$ cat config.mk
export PLATFORM = asap7
export DESIGN_NAME = bcd_counter_chain_flat
export DESIGN_NICKNAME = d
export VERILOG_FILES = /design/src/rtl/counter_pkg.sv /design/src/rtl/bcd_counter_chain_if.sv /design/src/rtl/counter_digit.sv /design/src/rtl/bcd_counter_chain.sv /design/src/flat_wrapper.sv
export SDC_FILE = /design/constraint.sdc
export NUM_CORES = 1
export LEC_CHECK = 0
export ABC_AREA = 1
export ABC_CLOCK_PERIOD_IN_PS = 520
export BUFFER_PORTS_ARGS = -buffer_cell BUFx2_ASAP7_75t_R
export CAP_MARGIN = 20
export CELL_PAD_IN_SITES_DETAIL_PLACEMENT = 0
export CELL_PAD_IN_SITES_GLOBAL_PLACEMENT = 1
export CORE_MARGIN = 1
export CORE_UTILIZATION = 44
export CORNER = WC
export DETAILED_ROUTE_END_ITERATION = 8
export PLACE_DENSITY = 0.92
export RECOVER_POWER = 25
export SLEW_MARGIN = 20
export SYNTH_ARGS = -nofsm -noshare
export SYNTH_HDL_FRONTEND = slang
export SYNTH_HIERARCHICAL = 1
export SYNTH_MINIMUM_KEEP_SIZE = 0
export SYNTH_SLANG_ARGS = --single-unit
export TNS_END_PERCENT = 30
$ cat constraint.sdc
# times in ps, capacitances in fF
create_clock -name clk -period 520 [get_ports clk]
set_input_delay 26 -clock clk [delete_from_list [all_inputs] [get_ports clk]]
set_output_delay 26 -clock clk [all_outputs]
set_load 0.5 [all_outputs]
$ cat src/rtl/counter_pkg.sv
`default_nettype none
// ============================================================================
//  Module      : counter_pkg
//  Description : Shared digit width and per-digit next-value / terminal helpers
//                for the cascaded modulo-N counter chain.
//  Revision    : 1.0  initial release
// ============================================================================
package counter_pkg;

    localparam int DIGIT_W = 4;

    // Out-of-range codes read as "not a legal digit": they clear on load and on step.
    function automatic logic [DIGIT_W-1:0] sanitize(input logic [DIGIT_W-1:0] val,
                                                    input int unsigned         modulus);
        int unsigned v;
        v = {28'd0, val};
        if (v >= modulus) begin
            return '0;
        end
        return val;
    endfunction

    // Next value of a single digit when it is told to step.
    function automatic logic [DIGIT_W-1:0] digit_next(input logic [DIGIT_W-1:0] val,
                                                      input logic                up,
                                                      input int unsigned         modulus);
        int unsigned v;
        int unsigned n;
        v = {28'd0, val};
        if (v >= modulus) begin
            n = 0;
        end else if (up) begin
            n = (v == modulus - 1) ? 0 : v + 1;
        end else begin
            n = (v == 0) ? modulus - 1 : v - 1;
        end
        return DIGIT_W'(n);
    endfunction

    // An illegal digit is never terminal, so it can never start a carry/borrow.
    function automatic logic is_terminal(input logic [DIGIT_W-1:0] val,
                                         input logic                up,
                                         input int unsigned         modulus);
        int unsigned v;
        v = {28'd0, val};
        if (v >= modulus) begin
            return 1'b0;
        end
        return up ? (v == modulus - 1) : (v == 0);
    endfunction

endpackage
`default_nettype wire

$ cat src/rtl/bcd_counter_chain_if.sv
`default_nettype none
// ============================================================================
//  Module      : bcd_counter_chain_if
//  Description : Control / count bundle of the counter chain. The master side
//                drives enable, direction and load; the slave side returns the
//                count, terminal count and wrap pulse.
//  Revision    : 1.0  initial release
// ============================================================================
interface bcd_counter_chain_if #(
    parameter int unsigned DIGITS = 4
);
    logic                  en;
    logic                  up_dn;
    logic                  load;
    logic [4*DIGITS-1:0]   load_val;
    logic [4*DIGITS-1:0]   q;
    logic                  tc;
    logic                  wrap;

    modport master (
        output en,
        output up_dn,
        output load,
        output load_val,
        input  q,
        input  tc,
        input  wrap
    );

    modport slave (
        input  en,
        input  up_dn,
        input  load,
        input  load_val,
        output q,
        output tc,
        output wrap
    );
endinterface
`default_nettype wire

$ cat src/rtl/counter_digit.sv
`default_nettype none
// ============================================================================
//  Module      : counter_digit
//  Description : One modulo-MODULUS digit of the chain. Loads a sanitised
//                value or steps in the requested direction; flags when it
//                sits at the terminal value for that direction.
//  Revision    : 1.0  initial release
// ============================================================================
module counter_digit
    import counter_pkg::*;
#(
    parameter int unsigned MODULUS = 10
) (
    input  wire logic               clk,
    input  wire logic               reset,
    input  wire logic               step,
    input  wire logic               up_dn,
    input  wire logic               load,
    input  wire logic [DIGIT_W-1:0] load_d,
    output logic      [DIGIT_W-1:0] d,
    output logic                    at_term
);

    logic [DIGIT_W-1:0] r_d;

    // Digit register: load beats step, both beat hold.
    always_ff @(posedge clk or negedge reset) begin
        if (!reset) begin
            r_d <= '0;
        end else if (load) begin
            r_d <= sanitize(load_d, MODULUS);
        end else if (step) begin
            r_d <= digit_next(r_d, up_dn, MODULUS);
        end
    end

    assign d       = r_d;
    assign at_term = is_terminal(r_d, up_dn, MODULUS);

endmodule
`default_nettype wire

$ cat src/rtl/bcd_counter_chain.sv
`default_nettype none
// ============================================================================
//  Module      : bcd_counter_chain
//  Description : DIGITS cascaded modulo-MODULUS up/down digits on one clock.
//                Carries are computed as a synchronous lookahead chain, so
//                every digit sees the same edge. Combinational terminal count
//                and a registered one-cycle wrap pulse.
//  Revision    : 1.0  initial release
// ============================================================================
module bcd_counter_chain
    import counter_pkg::*;
#(
    parameter int unsigned DIGITS  = 4,
    parameter int unsigned MODULUS = 10
) (
    input  wire logic          clk,
    input  wire logic          reset,
    bcd_counter_chain_if.slave bus
);

    logic [DIGITS-1:0]         w_step;
    logic [DIGITS-1:0]         w_at_term;
    logic [DIGIT_W*DIGITS-1:0] w_q;
    logic                      r_wrap;

    // Digit 0 steps on every enabled cycle; digit k needs all lower digits terminal.
    assign w_step[0] = bus.en;

    generate
        for (genvar k = 1; k < DIGITS; k++) begin : g_step
            assign w_step[k] = w_step[k-1] & w_at_term[k-1];
        end

        for (genvar k = 0; k < DIGITS; k++) begin : g_digit
            counter_digit #(
                .MODULUS (MODULUS)
            ) u_digit (
                .clk     (clk),
                .reset   (reset),
                .step    (w_step[k]),
                .up_dn   (bus.up_dn),
                .load    (bus.load),
                .load_d  (bus.load_val[DIGIT_W*k +: DIGIT_W]),
                .d       (w_q[DIGIT_W*k +: DIGIT_W]),
                .at_term (w_at_term[k])
            );
        end
    endgenerate

    // tc already excludes load, so registering it marks exactly the full-chain wrap edges.
    always_ff @(posedge clk or negedge reset) begin
        if (!reset) begin
            r_wrap <= 1'b0;
        end else begin
            r_wrap <= bus.tc;
        end
    end

    assign bus.tc   = bus.en & ~bus.load & (&w_at_term);
    assign bus.q    = w_q;
    assign bus.wrap = r_wrap;

endmodule
`default_nettype wire

$ cat src/flat_wrapper.sv
// flat-port wrapper written by rule: the top's interface ports become plain ports
module bcd_counter_chain_flat import counter_pkg::*;
#(
    parameter int unsigned DIGITS  = 4,
    parameter int unsigned MODULUS = 10
)
  (clk, reset, bus_en, bus_up_dn, bus_load, bus_load_val, bus_q, bus_tc, bus_wrap);
  bcd_counter_chain_if #(.DIGITS(DIGITS)) bus_i ();
  input  wire logic clk;
  input  wire logic reset;
  input wire logic [$bits(bus_i.en)-1:0] bus_en;
  input wire logic [$bits(bus_i.up_dn)-1:0] bus_up_dn;
  input wire logic [$bits(bus_i.load)-1:0] bus_load;
  input wire logic [$bits(bus_i.load_val)-1:0] bus_load_val;
  output wire logic [$bits(bus_i.q)-1:0] bus_q;
  output wire logic [$bits(bus_i.tc)-1:0] bus_tc;
  output wire logic [$bits(bus_i.wrap)-1:0] bus_wrap;
  assign bus_i.en = bus_en;
  assign bus_i.up_dn = bus_up_dn;
  assign bus_i.load = bus_load;
  assign bus_i.load_val = bus_load_val;
  assign bus_q = bus_i.q;
  assign bus_tc = bus_i.tc;
  assign bus_wrap = bus_i.wrap;
  bcd_counter_chain #(.DIGITS(DIGITS), .MODULUS(MODULUS)) u_core (.clk(clk), .reset(reset), .bus(bus_i));
endmodule
==> results of run 1 <==
==> metrics by stage <==
step	hold WS (ps)	total power (W)	instances	area, sq um
floorplan	-2.25	0.000108	258	29.4
CTS	1.43	0.000133	365	33.6
finish	3.51	0.000132	366	33.7
global placement	50.6	0.000116	355	32.9
global route	2.23	0.000138	366	33.7
detailed placement	51.8	0.000116	355	32.9
==> cell usage in the layout, fill, tap and decap left out, drive strengths merged <==
cell type  count
NAND3          2
AND2          25
INV           47
NAND2         32
AOI22          4
OAI21         20
BUF           62
OA21          12
AND4           1
OR3            4
OR2            4
TIEHI         17
NOR2          17
DFFASRHQN     17
AOI21         36
AO21           8
==> synth_stat cells, types with 5 or more instances <==
library cell / count / area [sq um]
OAI21x1: 20 / 2.33
AND2x2: 25 / 2.19
AOI21x1: 36 / 4.20
TIEHIx1: 5 / 0.219
NOR2x1: 13 / 1.14
NAND2x1: 16 / 1.40
DFFASRHQNx1: 17 / 6.44
OA21x2: 12 / 1.22
NAND2x2: 16 / 2.33
INVx1: 35 / 1.53
==> logic make-up (layout without fill, tap and decap cells) <==
logic type      Yosys count  in the layout
compound gates           80             80
buf+inv                  59            109
simple gates             85             85
other cells               5             17
flops                    17             17
==> what timing repair did <==
item,4_1_cts,5_1_grt
hold endpoints to repair,21,1
hold buffers,6,1
setup endpoints to repair,0,0
==> cell type report <==
cell class / count / share of cell area
Tap cell: 58 / 0.0502
Clock buffer: 4 / 0.00866
Inverter: 47 / 0.0714
Sequential cell: 17 / 0.191
Tie cell: 17 / 0.0221
Timing Repair Buffer: 58 / 0.126
Multi-Input combinational cell: 165 / 0.531
==> worst paths after layout <==
path / slack (ps) / endpoint / from
max in group asynchronous: 474 / u_core/g_digit[3].u_digit/d[3] / reset
min in group asynchronous: 9 / u_core/g_digit[0].u_digit/d[2] / reset
hold reg to reg: 123 / u_core/g_digit[3].u_digit/d[3] / u_core/g_digit[3].u_digit/d[3]
setup reg to reg: 38 / u_core/g_digit[3].u_digit/d[3] / u_core/g_digit[0].u_digit/d[0]
setup / recovery: 38 / u_core/g_digit[3].u_digit/d[3] / u_core/g_digit[0].u_digit/d[0]
hold / removal: 4 / u_core/g_digit[2].u_digit/d[2] / bus_load_val[10]
==> sequential cells by signal, indices dropped and copies added, names as in the netlist <==
register	cells
u_core/bus.wrap	1
u_core/g_digit.u_digit/d	16
==> power by group through the flow <==
stage	combinational [W]	sequential (W)	clock (W)
CTS	0.0000788	0.0000376	0.0000167
floorplan	0.0000705	0.0000376	0
global route	0.0000827	0.0000380	0.0000177
finish	0.0000785	0.0000375	0.0000164
detailed placement	0.0000780	0.0000383	0
global placement	0.0000775	0.0000382	0
==> worst min-delay path: stages <==
cell	delay, ps
BUFx2	24
INVx1	10
OA21x2	29
AOI21x1	13
==> per-layer routing <==
| metal | wire [um] | share of wire | vias up |
|---|---|---|---|
| M7 | 0 | 0 | - |
| M6 | 0 | 0 | 0 |
| M5 | 10 | 0.020 | 0 |
| M4 | 37 | 0.074 | 16 |
| M3 | 250 | 0.50 | 78 |
| M2 | 200 | 0.40 | 1125 |
| M1 | - | - | 872 |
==> flow_summary.yaml, run 1 <==
global_route:
  grtUsagem3: 0.132
  grt_pass1_wl_um: 861
  busiest_layer: "M2"
  grt_overflow: 0
  grt_usage: 0.0641
  grt_max_degree: 18
  use_m2: 0.139
  grtUsagem4: 0.0251
  first_global_vias: 2058
logic_synthesis:
  synth_comb_area_leader: "compound AO/OA/AOI/OAI gates"
  yosys.area_share.adder: 0
  async_flop_share: 1.00
  synth_flop_cell: "DFFASRHQNx1"
  synth-seq-cells: 17
  synth-simple-area-share: 0.304
  synth_cells: 246
  synth_cell_types: 24
  synthXorXnorAreaFrac: 0
  avgSynthCellArea_sq_um: 0.117
  synth_seq_area_share: 0.223
  yosysWarnings: 37
  synth_area_sq_um: 28.9
  synth-compound-area-share: 0.315
placement:
  dpl.hpwl_um: 416
  post-place-ws_ps: 39.7
  io_buffer_count: 38
  gp_congestion: 0.556
layout:
  syn_to_final_growth_pct: 16.7
  drive_gt1_frac: 0.455
  final_util: 0.535
  fin_nets: 330
  multi_input_area_sq_um: 17.9
  fill_cells: 364
  antenna_cells: 0
  seqCellArea_sq_um: 6.44
critical_path:
  critPathCaptureType: "flip-flop"
  crit_family: "simple AND/OR/NAND/NOR gates"
  cp_data_arrival_time_ps: 525
  cp_slowest_cell: "DFFASRHQNx1"
  path_buf_inv: 2
  startpoint_type: "flip-flop"
  required_ps: 563
  rr_worst_depth: 10
  path_cells: "NAND2x2, NOR2x1, AOI21x1, INVx1, AND2x2, AND4x2, NOR2x1, INVx1, OA21x2, AOI21x1"
  cp_num_cells: 10
  critPathMaxStageDelay_ps: 133
  path_class: "reg2reg"
  crit_fanout: 6
clocking:
  cts-buffers-inserted: 3
  cts_tree: "built"
  clkLatencyLatePin_ps: 67
  clkTransAtPathRegs_ps: 51
  cts_max_level: 1
  cts.sinks: 17
  cts_resized: 0
  cts-root-buf: "BUFx2"
  cts_buffer_depth: 2
  postCtsSetupBuffers: 0
detailed_routing:
  viasPerCell: 5.71
  vias: 2091
  wl_per_cell_um: 1.36
  wl_um: 498
  drc: 0
  firstDrtPassIters: 2
  drtIter0Drc: 34
  drtAntennaViolNets: 0
pwr:
  ir_drop_mv: 0.921
  swShare: 0.466
  seqPwrFrac: 0.283
  combPwrFrac: 0.593
  p_sw_w: 0.0000617
  power.share.clock: 0.124
  p_int_w: 0.0000703
  p_per_area_nw_per_um2: 3930
  leakage_nw: 311
timing:
  slew_headroom: 0.546
  slew_violations: 0
  hold_viol_final: 0
  layout_setup_ws_ps: 37.6
  min_period_ps: 482
  clock_skew_ps: 5.50
  tightest_slew_ps: 145
  fmax_mhz: 2070
  rsz0062_at_grt: "false"
  finalSetupTns_ps: 0
  min_period_over_period: 0.928
  setup_viol: 0
die:
  die_area_sq_um: 102
  die_x_um: 10.1
  core_area_sq_um: 63.0
  io_pins: 39
  die_h_um: 10.1
  initial_core_util: 0.458
  fp-row-count: 29
status:
  status: "complete, no violations"
worst_hold_path:
  worstHoldPathType: "in2reg"
  hold_depth: 4
run:
  cap_violations: 0
No activity file was read; power rests on OpenSTA's default activity.
==> run 2, diff against run 1 <==
HOLD_SLACK_MARGIN = 12.0   (was not set)
REMOVE_ABC_BUFFERS = 1   (was not set)
==> run 2 against run 1 <==
  * Routed wire length is 1.0% higher
  * Critical path type unchanged
  * Non-clock buffer count is 16 higher
  * Flip-flop and latch count stayed put
  * Via count is 3.0% higher
  * Highest routed layer unchanged
  * Final cell count is 4.4% higher
  * Worst hold slack better by 23 ps
  * Sequential share of layout area is 0.71 points lower
  * Clock power is 32% higher
  * First-iteration DRC count is 74% lower
==> flow_summary.yaml, run 2 (synthesis results as in run 1) <==
die:
  die_x_um: 10.1
  fp-row-count: 29
  die_area_sq_um: 102
  die_h_um: 10.1
  core_area_sq_um: 63.0
  initial_core_util: 0.458
  io_pins: 39
timing:
  finalSetupTns_ps: 0
  min_period_over_period: 0.932
  rsz0062_at_grt: "false"
  slew_headroom: 0.436
  setup_viol: 0
  hold-worst-slack_ps: 26.7
  min_period_ps: 485
  fmax_mhz: 2060
  layout_setup_ws_ps: 35.2
  tightest_slew_ps: 180
  hold_viol_final: 0
  clock_skew_ps: 6.86
  slew_violations: 0
pwr:
  ir_drop_mv: 0.956
  combPwrFrac: 0.571
  leakage_nw: 330
  p_sw_w: 0.0000624
  p_int_w: 0.0000765
  power.share.clock: 0.155
  swShare: 0.448
  p_per_area_nw_per_um2: 3980
  seqPwrFrac: 0.274
detailed_routing:
  drt-m2-wl_um: 184
  wl_m4_um: 40
  drtIter0Drc: 9
  vias: 2154
  firstDrtPassIters: 2
  wl_um: 503
  drtAntennaViolNets: 0
  wl_per_cell_um: 1.32
  drc: 0
  wl_m3_um: 258
  viasPerCell: 5.64
critical_path:
  critPathCaptureType: "flip-flop"
  startpoint_type: "flip-flop"
  path_class: "reg2reg"
  path_cells: "NAND2x2, NOR2x1, AOI21x1, INVx1, AND2x2, AND2x2, NOR2x1, INVx1, OA21x2, AOI21x1"
  cp_slowest_cell: "DFFASRHQNx1"
  critPathMaxStageDelay_ps: 132
  required_ps: 566
  cp_data_arrival_time_ps: 531
  crit_fanout: 6
global_route:
  grt_usage: 0.0630
  grt_overflow: 0
  first_global_vias: 2086
  grt_pass1_wl_um: 833
  grt_max_degree: 21
clocking:
  cts_tree: "built"
  clkLatencyLatePin_ps: 69
  cts-buffers-inserted: 3
  cts_buffer_depth: 2
  cts_max_level: 1
  postCtsSetupBuffers: 0
  cts_resized: 0
  cts-root-buf: "BUFx2"
  cts.sinks: 17
  clkTransAtPathRegs_ps: 54
layout:
  drive_gt1_frac: 0.481
  largest_reg_flops: 16
  fin_nets: 346
  antenna_cells: 0
  fin_cells: 382
  design_area_sq_um: 35.0
  final_common_cell: "BUFx2"
  fill_cells: 387
  layout_common_cells: "77 x BUFx2, 36 x AOI21x1, 35 x INVx1"
  syn_to_final_growth_pct: 21.2
worst_hold_path:
  worstHoldPathType: "in2reg"
placement:
  gp_congestion: 0.560
  dp_cells: 354
  dpl.hpwl_um: 416
  io_buffer_count: 38
  place_area_sq_um: 32.8
  post-place-ws_ps: 37.9
status:
  status: "complete, no violations"
run:
  cap_violations: 0
run 2: cell count changes in the layout (fill, tap and decap cells not counted), sizes merged:
| cell | delta |
|---|---|
| BUF | +16 |
run 2: metrics by stage:
stage / util / total power, W
2_1_floorplan: - / 0.0000981
6_report: 0.555 / 0.000139
3_5_place_dp: 0.521 / 0.000116
3_3_place_gp: 0.521 / 0.000116
4_1_cts: 0.555 / 0.000140
5_1_grt: 0.555 / 0.000145
run 2: worst max-delay path: cells and delay by family (launching register included):
kind | cells | cell delay, ps
and+or+nand+nor | 5 | 182
DFF | 1 | 132
AOI/OAI and AO/OA | 3 | 88
buffers and inverters | 2 | 59
run 2: metal layers:
metal  vias up  global-route usage  part of all wire
M7           -                   0                 0
M1         904                   -                 -
M3          94               0.137              0.51
M2        1133               0.127              0.37
M5           0              0.0220             0.040
M4          23              0.0187             0.080
M6           0                   0                 0
run 2: power groups by stage:
| stage | combinational, W | sequential (W) | clock, W |
|---|---|---|---|
| 4_1_cts | 0.0000800 | 0.0000382 | 0.0000219 |
| 3_3_place_gp | 0.0000770 | 0.0000388 | 0 |
| 5_1_grt | 0.0000837 | 0.0000386 | 0.0000226 |
| 2_1_floorplan | 0.0000542 | 0.0000439 | 0 |
| 3_5_place_dp | 0.0000774 | 0.0000390 | 0 |
| 6_report | 0.0000794 | 0.0000382 | 0.0000216 |
run 2: layout make-up:
type / instances / area [sq um] / area share
Multi-Input combinational cell: 165 / 17.9 / 0.511
Sequential cell: 17 / 6.44 / 0.184
Timing Repair Buffer: 74 / 5.39 / 0.154
Inverter: 47 / 2.41 / 0.0688
Tap cell: 58 / 1.69 / 0.0484
Tie cell: 17 / 0.744 / 0.0213
Clock buffer: 4 / 0.423 / 0.0121
run 2: final timing paths:
path	from	slack (ps)	endpoint	depth (start not counted)
max	u_core/g_digit[0].u_digit/d[0]	35	u_core/g_digit[1].u_digit/d[2]	10
min	bus_load_val[13]	27	u_core/g_digit[3].u_digit/d[1]	5
max reg2reg	u_core/g_digit[0].u_digit/d[0]	35	u_core/g_digit[1].u_digit/d[2]	10
min reg2reg	u_core/g_digit[3].u_digit/d[3]	124	u_core/g_digit[3].u_digit/d[3]	2
max in group asynchronous	reset	452	u_core/g_digit[0].u_digit/d[3]	4
min in group asynchronous	reset	30	u_core/g_digit[3].u_digit/d[0]	4
run 2: timing repair:
item / in CTS / in global routing
hold buffers: 24 / 0
endpoints found under the hold margin: 34 / 0
endpoints found under the setup margin: 0 / 0
==> run 3, diff against run 2 <==
ABC_CLOCK_PERIOD_IN_PS = 560   (was 520)
CELL_PAD_IN_SITES_DETAIL_PLACEMENT = not set   (was 0)
CELL_PAD_IN_SITES_GLOBAL_PLACEMENT = not set   (was 1)
CORE_UTILIZATION = 62   (was 44)
PLACE_DENSITY = 0.95   (was 0.92)
clock period = 560 ps   (was 520 ps; I/O delays follow)
==> run 3 against run 2 <==
  * Non-clock buffer count shrank 13
  * Final area fell by 3.9%
  * Clock power decreased by 32%
  * Total power is 12% lower
  * Register-to-register slack better by 17 ps
  * Via count down 4.1%
  * Clock skew fell by 1.4 ps
  * Setup slack improved by 17 ps
==> flow_summary.yaml, run 3 (synthesis results as in run 1) <==
die:
  die_h_um: 8.82
  core_area_sq_um: 43.7
  initial_core_util: 0.660
  fp-row-count: 24
  io_pins: 39
  die_x_um: 8.82
  die_area_sq_um: 77.8
critical_path:
  path_buf_inv: 3
  cp-startpoint: "u_core/g_digit[1].u_digit/d[0]"
  startpoint_type: "flip-flop"
  cpMostUsedCell: "INVx1"
  cp_data_arrival_time_ps: 548
  crit_fanout: 6
  path_cells: "NAND2x2, NOR2x1, AOI21x1, INVx1, AND2x2, NAND3x1, INVx1, NOR2x1, INVx1, OA21x2, AOI21x1"
  r2r_start: "u_core/g_digit[1].u_digit/d[0]"
  cp_slowest_cell: "DFFASRHQNx1"
  required_ps: 600
  critPathCaptureType: "flip-flop"
  crit_family: "simple AND/OR/NAND/NOR gates"
  path_class: "reg2reg"
  critPathMaxStageDelay_ps: 136
detailed_routing:
  firstDrtPassIters: 4
  wl_per_cell_um: 1.34
  drt-m2-wl_um: 167
  top_layer_used: "M5"
  wl_um: 480
  drtAntennaViolNets: 0
  wl_m4_um: 40
  drc: 0
  vias: 2066
  wl_m3_um: 257
  drtIter0Drc: 16
  viasPerCell: 5.75
timing:
  setup_viol: 0
  hold-worst-slack_ps: 12.7
  slew_violations: 0
  fmax_mhz: 1970
  tightest_slew_ps: 178
  finalSetupTns_ps: 0
  clock_skew_ps: 5.49
  rsz0062_at_grt: "false"
  min_period_over_period: 0.907
  slew_headroom: 0.444
  hold_viol_final: 0
  min_period_ps: 508
layout:
  largest_reg_flops: 16
  fin_nets: 333
  drive_gt1_frac: 0.460
  layout_common_cells: "65 x BUFx2, 36 x AOI21x1, 35 x INVx1"
  antenna_cells: 0
  fill_cells: 256
  syn_to_final_growth_pct: 16.4
  final_common_cell: "BUFx2"
status:
  status: "complete, no violations"
pwr:
  leakage_nw: 314
  p_per_area_nw_per_um2: 3630
  ir_drop_mv: 0.925
clocking:
  cts_max_level: 1
  cts-root-buf: "BUFx2"
  cts_tree: "built"
  cts.sinks: 17
  clkTransAtPathRegs_ps: 48
  cts_resized: 0
  cts-buffers-inserted: 3
  cts_buffer_depth: 2
  clkLatencyLatePin_ps: 66
global_route:
  grt_pass1_wl_um: 845
  grt_overflow: 0
  grt_max_degree: 21
  grt_usage: 0.0823
  first_global_vias: 2086
placement:
  dpl.hpwl_um: 393
  io_buffer_count: 38
  gp_congestion: 0.515
run:
  cap_violations: 0
worst_hold_path:
  hold_path.startpoint: "bus_load_val[11]"
  worstHoldPathType: "in2reg"
[run 3: path summary, 6_finish.rpt]
path,endpoint,slack [ps],cells after the start
worst max-delay path,u_core/g_digit[2].u_digit/d[3],52,11
worst min-delay path,u_core/g_digit[2].u_digit/d[3],13,4
worst max register to register,u_core/g_digit[2].u_digit/d[3],52,11
worst min register to register,u_core/g_digit[3].u_digit/d[3],124,2
max in group asynchronous,u_core/g_digit[2].u_digit/d[3],511,3
min in group asynchronous,u_core/g_digit[1].u_digit/d[2],13,3
[run 3: worst register-to-register path: cells and delay by family (launching register included)]
family	cells	stage delay [ps]
AOI/OAI and AO/OA	3	88
buffers and inverters	3	79
DFF	1	136
and+or+nand+nor	5	180
[run 3: area by class of cell]
type | instances | area [sq um] | share of cell area
Multi-Input combinational cell | 165 | 17.9 | 0.532
Timing Repair Buffer | 61 | 4.45 | 0.132
Tap cell | 48 | 1.40 | 0.0416
Inverter | 47 | 2.41 | 0.0716
Sequential cell | 17 | 6.44 | 0.192
Clock buffer | 4 | 0.292 | 0.00868
Tie cell | 17 | 0.744 | 0.0221
[run 3: stage by stage]
step | utilization | total power [W] | setup slack, ps | instances | instance area (sq um)
floorplan | - | 0.0000911 | 68.0 | 246 | 27.5
global placement | 0.733 | 0.000105 | 69.2 | 338 | 32.1
detailed placement | 0.733 | 0.000106 | 57.8 | 338 | 32.1
CTS | 0.767 | 0.000122 | 52.8 | 358 | 33.5
global route | 0.768 | 0.000127 | 32.1 | 359 | 33.6
finish | 0.768 | 0.000122 | 52.3 | 359 | 33.6
[run 3: per-layer routing]
layer	global-route usage	up-vias
M2	0.166	1082
M7	0	-
M6	0	0
M4	0.0245	19
M3	0.184	87
M5	0.0212	0
M1	-	878
[run 3: timing repair]
action | in CTS | in global routing
setup buffers | 0 | 0
hold buffers | 16 | 1
endpoints found under the hold margin | 31 | 1
[run 3: where the power goes]
group          switching [W]  total [W]  internal [W]
clock             0.00000907  0.0000147    0.00000566
combinational      0.0000392  0.0000698     0.0000304
sequential        0.00000838  0.0000374     0.0000290
